===== src/rtl/rf_wb_arbiter.sv =====
// rf_wb_arbiter
// Arbitrates register-file writeback between three sources (0=ALU, 1=LSU,
// 2=MUL/DIV). It accepts one source per cycle and registers the accepted
// rd/data into a single write port with one cycle of latency. Writes to x0
// complete their handshake but are dropped at the write port.
//
// Configuration macro: RF_WB_RR_ARB_EN
//   defined   -> round-robin arbitration. The search starts after the last
//                granted source.
//   undefined -> fixed priority. Source 0 is highest and source 2 is lowest.
//                No pointer register is built.
//
// Ports
//   clk             : clock, rising edge
//   rst             : synchronous active-high reset
//   req_valid       : per-source writeback request            [NUM_REQ]
//   req_rd_addr     : per-source rd, source i at [i*ADDR_W +: ADDR_W]
//   req_data        : per-source data, packed like req_rd_addr
//   req_ready       : per-source accept (combinational)       [NUM_REQ]
//   rf_write_enable : register-file write strobe
//   rf_rd_addr      : register-file write index
//   rf_data_in      : register-file write data
//   pending_mask    : one-hot of the register written this cycle (combinational)
//   commit_count    : saturating count of issued writes
module rf_wb_arbiter #(
    parameter int DATA_W  = 32,
    parameter int ADDR_W  = 5,
    parameter int NUM_REQ = 3
) (
    input  logic                      clk,
    input  logic                      rst,
    input  logic [NUM_REQ-1:0]        req_valid,
    input  logic [NUM_REQ*ADDR_W-1:0] req_rd_addr,
    input  logic [NUM_REQ*DATA_W-1:0] req_data,
    output logic [NUM_REQ-1:0]        req_ready,
    output logic                      rf_write_enable,
    output logic [ADDR_W-1:0]         rf_rd_addr,
    output logic [DATA_W-1:0]         rf_data_in,
    output logic [31:0]               pending_mask,
    output logic [15:0]               commit_count
);

    // Converts a one-hot grant into a source index. An empty grant maps to 0,
    // but the handshake qualifier blocks that case anyway.
    function automatic logic [1:0] onehot_to_idx(input logic [NUM_REQ-1:0] g);
        logic [1:0] idx;
        case (g)
            3'b001:  idx = 2'd0;
            3'b010:  idx = 2'd1;
            3'b100:  idx = 2'd2;
            default: idx = 2'd0;
        endcase
        return idx;
    endfunction

`ifdef RF_WB_RR_ARB_EN
    // Returns the first valid source found when searching from 'start' and
    // wrapping modulo 3.
    function automatic logic [NUM_REQ-1:0] first_from(input logic [NUM_REQ-1:0] valid,
                                                      input logic [1:0]         start);
        logic [NUM_REQ-1:0] g;
        logic               found;
        logic [2:0]         sum;
        logic [1:0]         idx;
        g     = {NUM_REQ{1'b0}};
        found = 1'b0;
        for (int k = 0; k < NUM_REQ; k++) begin
            sum = {1'b0, start} + 3'(k);
            if (sum >= 3'd3) begin
                sum = sum - 3'd3;
            end else begin
                sum = sum;
            end
            idx = sum[1:0];
            if (!found && valid[idx]) begin
                g[idx] = 1'b1;
                found  = 1'b1;
            end else begin
                found = found;
            end
        end
        return g;
    endfunction

    logic [1:0] last_grant_r;
    logic [1:0] next_start_s;

    // Round-robin search start: the source after the last grant.
    always_comb begin
        next_start_s = 2'd0;
        if (last_grant_r == 2'd2) begin
            next_start_s = 2'd0;
        end else begin
            next_start_s = last_grant_r + 2'd1;
        end
    end
`endif

    logic [NUM_REQ-1:0] grant_s;
    logic [1:0]         sel_idx_s;
    logic [ADDR_W-1:0]  sel_addr_s;
    logic [DATA_W-1:0]  sel_data_s;
    logic               hs_s;
    logic               wr_next_s;

    logic               wr_en_r;
    logic [ADDR_W-1:0]  rd_addr_r;
    logic [DATA_W-1:0]  data_r;
    logic [15:0]        count_r;

    // Grant selection. Reset masks every grant, so no handshake happens in reset.
    always_comb begin
        grant_s = {NUM_REQ{1'b0}};
        if (rst) begin
            grant_s = {NUM_REQ{1'b0}};
        end else begin
`ifdef RF_WB_RR_ARB_EN
            grant_s = first_from(req_valid, next_start_s);
`else
            // Isolate the lowest set bit. This gives source 0 the highest priority.
            grant_s = req_valid & (~req_valid + {{(NUM_REQ-1){1'b0}}, 1'b1});
`endif
        end
    end

    assign req_ready = grant_s;

    // Selects the accepted source's rd/data and decides whether it writes.
    always_comb begin
        sel_idx_s  = onehot_to_idx(grant_s);
        sel_addr_s = req_rd_addr[sel_idx_s*ADDR_W +: ADDR_W];
        sel_data_s = req_data[sel_idx_s*DATA_W +: DATA_W];
        hs_s       = |(req_valid & grant_s);
        wr_next_s  = hs_s && (sel_addr_s != {ADDR_W{1'b0}});
    end

`ifdef RF_WB_RR_ARB_EN
    // Remembers the last granted source. After reset it points at 2, so the
    // first search starts at source 0.
    always_ff @(posedge clk) begin
        if (rst) begin
            last_grant_r <= 2'd2;
        end else if (hs_s) begin
            last_grant_r <= sel_idx_s;
        end
    end
`endif

    // Output stage: registers the accepted write and holds rd/data when idle.
    // The counter advances on the same edge that raises write enable, so it
    // already includes the write being issued.
    always_ff @(posedge clk) begin
        if (rst) begin
            wr_en_r   <= 1'b0;
            rd_addr_r <= {ADDR_W{1'b0}};
            data_r    <= {DATA_W{1'b0}};
            count_r   <= 16'd0;
        end else if (hs_s) begin
            wr_en_r   <= wr_next_s;
            rd_addr_r <= sel_addr_s;
            data_r    <= sel_data_s;
            if (wr_next_s && (count_r != 16'hFFFF)) begin
                count_r <= count_r + 16'd1;
            end
        end else begin
            wr_en_r <= 1'b0;
        end
    end

    // One-hot hazard flag for the register being written this cycle.
    always_comb begin
        pending_mask = 32'd0;
        if (wr_en_r) begin
            pending_mask = 32'd1 << rd_addr_r;
        end else begin
            pending_mask = 32'd0;
        end
    end

    assign rf_write_enable = wr_en_r;
    assign rf_rd_addr      = rd_addr_r;
    assign rf_data_in      = data_r;
    assign commit_count    = count_r;

endmodule


===== config.mk =====
export PLATFORM = asap7
export DESIGN_NAME = rf_wb_arbiter
export DESIGN_NICKNAME = d
export VERILOG_FILES = /design/src/rtl/rf_wb_arbiter.sv
export SDC_FILE = /design/constraint.sdc
export NUM_CORES = 1
export LEC_CHECK = 0
export ABC_AREA = 1
export BUFFER_PORTS_ARGS = -buffer_cell BUFx2_ASAP7_75t_R
export CAP_MARGIN = 15
export CORE_UTILIZATION = 40
export CORNER = TC
export DETAILED_ROUTE_END_ITERATION = 8
export PLACE_DENSITY = 0.69
export RECOVER_POWER = 25
export SLEW_MARGIN = 20
export SYNTH_ARGS = -nofsm -noshare
export SYNTH_HDL_FRONTEND = slang
export SYNTH_SLANG_ARGS = --single-unit
export TNS_END_PERCENT = 20

===== constraint.sdc =====
# times in ps, capacitances in fF
create_clock -name clk -period 725 [get_ports clk]
set_input_delay 181.25 -clock clk [delete_from_list [all_inputs] [get_ports clk]]
set_output_delay 181.25 -clock clk [all_outputs]
set_load 0.5 [all_outputs]

## After elaboration in Yosys (flattened, before gate mapping)

Cells that the tools add are included.

| cells by class | value |
|---|---|
| add/subtract/negate cells | 2 |
| multipliers | 1 |
| div/mod/pow operators | 0 |
| magnitude comparators | 0 |
| eq/ne operators | 3 |
| shift-type cells | 3 |
| mux-type cells | 3 |
| bitwise gates (word level) | 4 |
| reductions and logical operators | 6 |

Operators by type and width:

| kind | count |
|---|---|
| 96-bit by 8-bit variable part select with 32-bit output | 1 |
| 32-bit 2-to-1 mux | 1 |
| 1-bit by 5-bit << shifter with 32-bit output, first input constant | 1 |
| 16-bit by 1-bit adder with 16-bit output, second input constant | 1 |
| 16-bit inequality test, second input constant | 1 |
| 15-bit by 6-bit variable part select with 5-bit output | 1 |
| 3-bit bitwise AND | 2 |
| 2-bit by 3-bit multiplier with 5-bit output, second input constant | 1 |
| 5-bit nonzero test | 1 |
| 2-bit one-hot mux with 2 select lines | 1 |
| 3-bit by 1-bit adder with 3-bit output, second input constant | 1 |
| 3-bit by 2-bit equality test with 1-bit output, second input constant | 1 |
| 3-bit equality test, second input constant | 1 |
| 3-bit 2-to-1 mux | 1 |
| 3-bit inverter | 1 |
| 3-bit OR reduction | 1 |
| 1-bit logical AND | 2 |
| 2-bit AND reduction | 1 |
| 2-bit OR reduction | 1 |
| 1-bit inverter | 1 |

| word-level totals | value |
|---|---|
| flip-flop bits (word level) | 54 |
| bits in latches | 0 |
| memory bits (writable) | 0 |
| ROM bits | 0 |
| input port bits | 116 |
| output and inout port bits | 89 |
| word-level logic and storage cells | 26 |
| memories kept | 0 |

## Depth between registers and ports, before layout

Gate-level depths: netlist of the first run.

| depth | value |
|---|---|
| depth after elaboration | 12 |
| mapped depth | 12 |
| gate-level depth less buffers | 10 |

## Worst setup path after synthesis of the first run

OpenSTA, ideal clock, no wires.

| timing | value |
|---|---|
| kind | input to output |
| start point | input rst |
| end point | output req_ready[1] |
| arrival | 330.2 ps |
| slack | 213.6 ps |
| stages on the path | 6 |
| path buffers | 4 |
| cells stage by stage | BUFx3 NOR2x2 BUFx6f AND2x2 BUFx2 BUFx2 |

| between the ends | value |
|---|---|
| word-level cells in the longest chain between the ends | 1 |

Ends and longest elaborated chain:

| item | RTL line | RTL |
|---|---|---|
| from (decl) | 31 | `input logic rst,` |
| 3-bit 2-to-1 mux | 114 | `if (rst) begin` |
| to (decl) | 35 | `output logic [NUM_REQ-1:0] req_ready,` |

Every way passes these cells.

## Final worst setup path of the first run

| timing | value |
|---|---|
| start point | input req_valid[1] |
| end point | output req_ready[2] |

| between the ends | value |
|---|---|
| word-level cells in the longest chain between the ends | 4 |

Ends and longest elaborated chain:

| item | RTL line | RTL |
|---|---|---|
| from (decl) | 32 | `input logic [NUM_REQ-1:0] req_valid,` |
| 3-bit inverter | 121 | `grant_s = req_valid & (~req_valid + {{(NUM_REQ-1){1'b0}}, 1'b1});` |
| 3-bit by 1-bit adder with 3-bit output | 121 |  |
| 3-bit bitwise AND | 121 |  |
| 3-bit 2-to-1 mux | 114 |  |

Every way passes these cells.

==> results.json, run 1 <==
{
  "cts_buffer_depth": 2,
  "io-pin-count": 205,
  "ant_nets": 0,
  "die_h_microns": 14.0,
  "area_growth_pct": 27.3,
  "drc": 0,
  "start_util": 0.408,
  "synth-seq-area-share": 0.271,
  "wl_per_cell_microns": 1.78,
  "cp_data_arrival_time_ps": 428,
  "post-route-period-util": 0.841,
  "postCtsSetupRepairBufs": 0,
  "powerDensity_nw_per_um2": 3050,
  "routed_wl_microns": 1430,
  "rr_startpoint": "commit_count[0]",
  "worstMarginPinSlew_ps": 205,
  "port_buffers": 204,
  "ys_types": 23,
  "coreArea_sq_um": 142,
  "layout_commonest_cell": "BUFx2",
  "globalplace.congestion": 0.561,
  "fillCellCount": 800,
  "grt_pass1_vias": 4982,
  "syn-cell-area_sq_um": 58.0,
  "rsz0062_at_grt": "false",
  "synth_area_leaders": "DFFHQNx1, AOI21x1, AO21x1",
  "cap_violations": 0,
  "status": "completed",
  "grt-ovfl-total": 0,
  "postCtsHoldBufs": 0,
  "fp.dieW_microns": 14.0,
  "holdWs_ps": 53.0,
  "dieArea_sq_um": 197,
  "max_clock_freq_mhz": 1640,
  "path_max_fanout": 35,
  "hpwl_microns": 1140,
  "drt_iter0_markers": 171,
  "grt_use_total": 0.0871,
  "ys_warn_count": 1,
  "finalSetupViolCount": 0,
  "critPathKind": "input port to primary output",
  "maxSlewViolCount": 0,
  "finalHoldViolations": 0,
  "layout_common_cells": "BUFx2, INVx1, AO21x1",
  "async_flop_share": 0,
  "placed_area_sq_um": 72.5,
  "cp-end-kind": "primary output",
  "setup_tns_ps": 0,
  "root_buffer": "BUFx4",
  "cp-startpoint": "req_valid[1]",
  "leakagePower_nw": 61.1,
  "postSynthAreaPerCell_sq_um": 0.107,
  "cts.sinks": 54,
  "nNetsFinal": 829,
  "skew_ps": 4.16,
  "fp-row-count": 44,
  "period_minus_slack_ps": 610,
  "synthFlopType": "DFFHQNx1",
  "ir_drop_mv": 1.14,
  "worstHoldStart": "commit_count[15]",
  "drive_gt1_frac": 0.375,
  "synth_top_area_frac": 0.271,
  "viasPerCell": 6.29,
  "min_path_type": "flop to flop",
  "numCtsBuffers": 5,
  "crit_path_start_kind": "input port",
  "insertion_delay_ps": 61,
  "synth_nets": 657,
  "vias": 5047,
  "cts.clk_slew.worst_paths_ps": 31,
  "syn_inst": 541,
  "cts_resized": 0,
  "ys_ff_latch": 54,
  "synth_top_cell_by_area": "DFFHQNx1",
  "htreeDepth": 2,
  "relSlewSlack": 0.361,
  "grt_max_degree": 65,
  "cts_tree": "done",
  "drt_first_pass_iters": 4,
  "fin_area_sq_um": 73.9,
  "grt_first_pass_wirelength_microns": 2270,
  "diodes": 0,
  "required_ps": 544
}
==> cells in the mapped netlist (all sizes together), types with 7 or more instances <==
cell type / count
OAI21: 20
INV: 129
BUF: 43
XOR2: 9
OA211: 32
AND5: 32
NOR2: 18
NAND2: 56
AOI21: 55
AND3: 7
DFFHQN: 54
AO21: 69
==> state kept, by name, indices dropped and copies added (netlist names) <==
| signal | flops |
|---|---|
| rf_data_in | 32 |
| commit_count | 16 |
| rf_rd_addr | 5 |
| rf_write_enable | 1 |
==> power breakdown <==
group | leakage (nW) | switching (W) | internal (W)
clock | 1.57 | 0.0000313 | 0.0000282
sequential | 12.1 | 0.00000589 | 0.0000951
combinational | 47.4 | 0.0000331 | 0.0000316
total | 61.1 | 0.0000703 | 0.000155
==> critical path, stage by stage <==
cell	delay (ps)
BUFx2	29
INVx1	30
NAND3x2	59
INVx2	75
BUFx2	42
==> kinds of logic (layout without fill, tap and decap cells) <==
group,count (synthesis),after routing,share of synthesized area
flops,54,54,0.271
buf+inv,172,345,0.155
compound gates,178,178,0.325
simple gates,128,128,0.224
xor+xnor,9,9,0.0249
==> per-stage QoR <==
stage / utilization / setup slack, ps / std cells / power (W)
finish: 0.519 / 115 / 802 / 0.000225
global route: 0.519 / 94.5 / 802 / 0.000233
CTS: 0.519 / 114 / 802 / 0.000227
detailed placement: 0.509 / 58.3 / 794 / 0.000170
global placement: 0.509 / 80.0 / 794 / 0.000169
floorplan: - / 214 / 541 / 0.000149
==> path summary, 6_finish.rpt <==
kind	end	slack, ps	cells past startpoint
max	req_ready[2]	115	5
min	commit_count[15]	53	1
max reg2reg	commit_count[13]	309	10
min reg2reg	commit_count[15]	53	1
==> layer usage <==
layer	wire, microns	track usage	share of wire	vias to the layer above
M1	-	-	-	2123
M2	533	0.186	0.37	2491
M3	597	0.158	0.42	346
M4	208	0.0530	0.15	87
M5	88	0.0321	0.062	0
M6	0	0	0	0
M7	0	0	0	-
==> layout make-up <==
class	count	area, sq um	area share
Inverter	129	5.69	0.0769
Clock inverter	2	0.423	0.00572
Multi-Input combinational cell	315	33.3	0.451
Timing Repair Buffer	208	15.2	0.206
Tap cell	88	2.57	0.0347
Sequential cell	54	15.7	0.213
Clock buffer	6	0.948	0.0128
No activity file was read; power rests on OpenSTA's default activity.
==> inputs of run 2 (changes only) <==
PLACE_DENSITY = 0.71   (was 0.69)
clock period = 490 ps   (was 725 ps; I/O delays follow)
==> results.json, run 2 (synthesized netlist as in run 1, its figures left out) <==
{
  "status": "completed",
  "viasPerCell": 6.34,
  "vias": 5100,
  "fillCellCount": 753,
  "cts_buffer_depth": 2,
  "worstMarginPinSlew_ps": 179,
  "period_minus_slack_ps": 461,
  "ant_nets": 0,
  "grt_pass1_vias": 4981,
  "dp_cells": 797,
  "rsz0062_at_grt": "false",
  "grt_use_total": 0.0859,
  "layout_commonest_cell": "BUFx2",
  "rr_startpoint": "commit_count[0]",
  "coreArea_sq_um": 142,
  "fin_area_sq_um": 74.1,
  "finalHoldViolations": 0,
  "port_buffers": 204,
  "cp-end-kind": "primary output",
  "routedLengthm2_microns": 506,
  "power.switching_w": 0.0000994,
  "hold_end": "commit_count[15]",
  "routed_wl_microns": 1400,
  "maxSlewViolCount": 0,
  "fp-row-count": 44,
  "path_max_fanout": 51,
  "finalSetupViolCount": 0,
  "drt_iter0_markers": 89,
  "cts.sinks": 54,
  "numCtsBuffers": 5,
  "max_clock_freq_mhz": 2170,
  "hold_path_depth": 1,
  "powerDensity_nw_per_um2": 4570,
  "dr_wl_m4_microns": 208,
  "dieArea_sq_um": 197,
  "reg2reg_setup_slack_ps": 80,
  "drc": 0,
  "start_util": 0.408,
  "layout_common_cells": "BUFx2, INVx1, AO21x1",
  "grt_max_degree": 65,
  "largest_reg_flops": 32,
  "share_comb_of_total_power": 0.284,
  "p_clk_frac": 0.274,
  "dr.max_layer_used": "M5",
  "cts_tree": "done",
  "min_path_type": "flop to flop",
  "seqPwrFrac": 0.441,
  "cp_data_arrival_time_ps": 339,
  "hpwl_microns": 1140,
  "worstHoldStart": "commit_count[15]",
  "skew_ps": 4.97,
  "required_ps": 368,
  "cts_resized": 0,
  "stdcell_count": 805,
  "intPower_w": 0.000239,
  "wl_per_cell_microns": 1.74,
  "postCtsSetupRepairBufs": 0,
  "r2r_end": "commit_count[13]",
  "root_buffer": "BUFx4",
  "rr_worst_depth": 10,
  "leakagePower_nw": 61.9,
  "globalplace.congestion": 0.556,
  "setup_tns_ps": 0,
  "cts.clk_slew.worst_paths_ps": 28,
  "postCtsHoldBufs": 0,
  "post-route-period-util": 0.941,
  "cap_violations": 0,
  "io-pin-count": 205,
  "grt_first_pass_wirelength_microns": 2230,
  "total_power_w": 0.000338,
  "placed_area_sq_um": 72.9,
  "ir_drop_mv": 1.62,
  "drt_first_pass_iters": 3,
  "die_h_microns": 14.0,
  "area_growth_pct": 27.7,
  "grt-ovfl-total": 0,
  "crit_path_start_kind": "input port",
  "drive_gt1_frac": 0.378,
  "insertion_delay_ps": 61,
  "relSlewSlack": 0.440,
  "critPathKind": "input port to primary output",
  "holdWs_ps": 53.8,
  "m3_length_microns": 610,
  "diodes": 0,
  "nNetsFinal": 832,
  "fp.dieW_microns": 14.0,
  "sw_frac_of_total": 0.294,
  "htreeDepth": 2
}
-- run 2: cell types whose count changed in the layout (fill, tap and decap cells not counted) --
| cell | previous run | this run |
|---|---|---|
| BUFx4f | 0 | 1 |
| CKINVDCx6p67 | 1 | 0 |
| BUFx10 | 0 | 1 |
| BUFx3 | 4 | 6 |
| BUFx6f | 0 | 1 |
| INVx3 | 1 | 0 |
-- run 2: cell type report --
class                      count  area, sq um  share of cell area
clock buffer                   8         1.27              0.0171
inverter                     129         5.69              0.0767
multi-input combinational    315         33.3               0.449
sequential                    54         15.7               0.212
tap                           88         2.57              0.0346
timing repair buffer         211         15.5               0.210
-- run 2: how the worst max path moves through the flow --
stage,start,depth (start not counted),slack [ps],endpoint
finish,rst,5,29,req_ready[0]
floorplan,rst,11,86,commit_count[9]
detailed placement,rst,10,31,commit_count[9]
global placement,rst,8,35,rf_data_in[14]
global route,rst,5,21,req_ready[0]
CTS,rst,5,34,req_ready[0]
-- run 2: stage by stage --
| step | worst slack, ps | util |
|---|---|---|
| 6_report | 28.7 | 0.520 |
| 5_1_grt | 20.9 | 0.520 |
| 2_1_floorplan | 86.1 | - |
| 4_1_cts | 34.4 | 0.520 |
| 3_3_place_gp | 34.6 | 0.512 |
| 3_5_place_dp | 31.3 | 0.512 |
-- run 2: worst max-delay path: stages --
cell and delay, ps:
BUFx2 18, BUFx3 69, INVx1 55, AND2x2 38, BUFx2 21
-- run 2: routing by layer --
layer / up-vias / track usage
M6: 0 / 0
M3: 352 / 0.159
M2: 2530 / 0.177
M4: 89 / 0.0585
M1: 2129 / -
M5: 0 / 0.0275
M7: - / 0
-- run 2: power groups by stage --
stage               clock network, W  logic [W]  registers, W
global route               0.0000984   0.000102      0.000150
detailed placement                 0  0.0000968      0.000155
CTS                        0.0000945  0.0000971      0.000149
global placement                   0  0.0000962      0.000155
floorplan                          0  0.0000690      0.000152
finish                     0.0000929  0.0000962      0.000149
==> inputs of run 3 (changes only) <==
BUFFER_PORTS_ARGS = default   (was -buffer_cell BUFx2_ASAP7_75t_R)
DONT_BUFFER_PORTS = 1   (was default)
PLACE_DENSITY = 0.58   (was 0.71)
==> results.json, run 3 (synthesized netlist as in run 1, its figures left out) <==
{
  "finalHoldViolations": 0,
  "drive_gt1_frac": 0.132,
  "rsz0062_at_grt": "false",
  "ant_nets": 0,
  "largest_reg_flops": 32,
  "postCtsHoldBufs": 0,
  "grt_first_pass_wirelength_microns": 2040,
  "rr_worst_depth": 10,
  "cts.clk_slew.worst_paths_ps": 32,
  "wl_per_cell_microns": 2.17,
  "cp_top_family": "flip-flops",
  "fp.dieW_microns": 14.0,
  "globalplace.congestion": 0.559,
  "drc": 0,
  "port_buffers": 0,
  "drt_first_pass_iters": 4,
  "post-route-period-util": 0.850,
  "root_buffer": "BUFx4",
  "grt_pass1_vias": 4314,
  "min_path_type": "flop to flop",
  "required_ps": 368,
  "hpwl_microns": 1010,
  "slowest_stage": "DFFHQNx1",
  "fp-row-count": 44,
  "viasPerCell": 7.20,
  "seq_area_sq_um": 15.7,
  "critPathKind": "flop to primary output",
  "path_max_fanout": 18,
  "grt_max_degree": 53,
  "cp_num_buf_inv": 1,
  "dieArea_sq_um": 197,
  "fin_area_sq_um": 58.9,
  "maxSlewViolCount": 0,
  "crit_path_start_kind": "flop",
  "area_growth_pct": 1.56,
  "die_h_microns": 14.0,
  "insertion_delay_ps": 62,
  "htreeDepth": 2,
  "cts.sinks": 54,
  "crit_chain": "INVx1 -> AND5x1",
  "io-pin-count": 205,
  "layout_commonest_cell": "INVx1",
  "cts_resized": 0,
  "drt_iter0_markers": 106,
  "cts_buffer_depth": 2,
  "max_clock_freq_mhz": 2400,
  "diodes": 0,
  "grt-ovfl-total": 0,
  "skew_ps": 0.941,
  "routed_wl_microns": 1310,
  "max_stage_delay_ps": 98,
  "setup_tns_ps": 0,
  "numCtsBuffers": 5,
  "vias": 4334,
  "fillCellCount": 747,
  "status": "completed",
  "start_util": 0.408,
  "cts_tree": "done",
  "cp_data_arrival_time_ps": 294,
  "cap_violations": 0,
  "ir_drop_mv": 1.31,
  "nNetsFinal": 629,
  "cp-end-kind": "primary output",
  "placed_area_sq_um": 58.1,
  "layout_common_cells": "INVx1, AO21x1, NAND2x1",
  "postCtsSetupRepairBufs": 0,
  "leakagePower_nw": 43.7,
  "period_minus_slack_ps": 417,
  "multi_input_area_sq_um": 33.3,
  "grt_use_total": 0.0805,
  "coreArea_sq_um": 142,
  "cp_num_cells": 2,
  "worstMarginPinSlew_ps": 182,
  "hold_path_depth": 1,
  "finalSetupViolCount": 0,
  "relSlewSlack": 0.432,
  "powerDensity_nw_per_um2": 4850
}
-- run 3: per-layer routing --
| metal | vias up | wire, microns | global-route usage |
|---|---|---|---|
| M7 | - | 0 | 0 |
| M6 | 0 | 0 | 0 |
| M5 | 0 | 93 | 0.0344 |
| M4 | 89 | 200 | 0.0522 |
| M3 | 322 | 552 | 0.144 |
| M2 | 2200 | 461 | 0.167 |
| M1 | 1723 | - | - |
-- run 3: path summary, 6_finish.rpt --
check | start | endpoint | slack (ps)
setup / recovery | rf_rd_addr[0] | pending_mask[1] | 73
hold / removal | commit_count[15] | commit_count[15] | 54
setup reg to reg | commit_count[0] | commit_count[1] | 91
hold reg to reg | commit_count[15] | commit_count[15] | 54
-- run 3: layout make-up --
type	count	share of cell area
Inverter	129	0.0965
Sequential cell	54	0.267
Timing Repair Buffer	8	0.0139
Clock buffer	7	0.0119
Clock inverter	1	0.00198
Tap cell	88	0.0435
Multi-Input combinational cell	315	0.565
-- run 3: report_power, final --
group          switching [W]  internal (W)
Clock              0.0000448     0.0000259
Combinational      0.0000384     0.0000274
Sequential        0.00000872      0.000141
Total              0.0000918      0.000194
-- run 3: through the flow --
stage / setup WS [ps] / hold WS (ps) / cells / util / total power (W)
5_1_grt: 53.3 / 56.2 / 602 / 0.414 / 0.000297
2_1_floorplan: 86.1 / 52.0 / 541 / - / 0.000221
3_3_place_gp: 84.5 / 54.3 / 594 / 0.408 / 0.000221
6_report: 73.4 / 54.0 / 602 / 0.414 / 0.000286
3_5_place_dp: 78.3 / 54.9 / 594 / 0.408 / 0.000221
4_1_cts: 73.7 / 54.4 / 602 / 0.414 / 0.000288
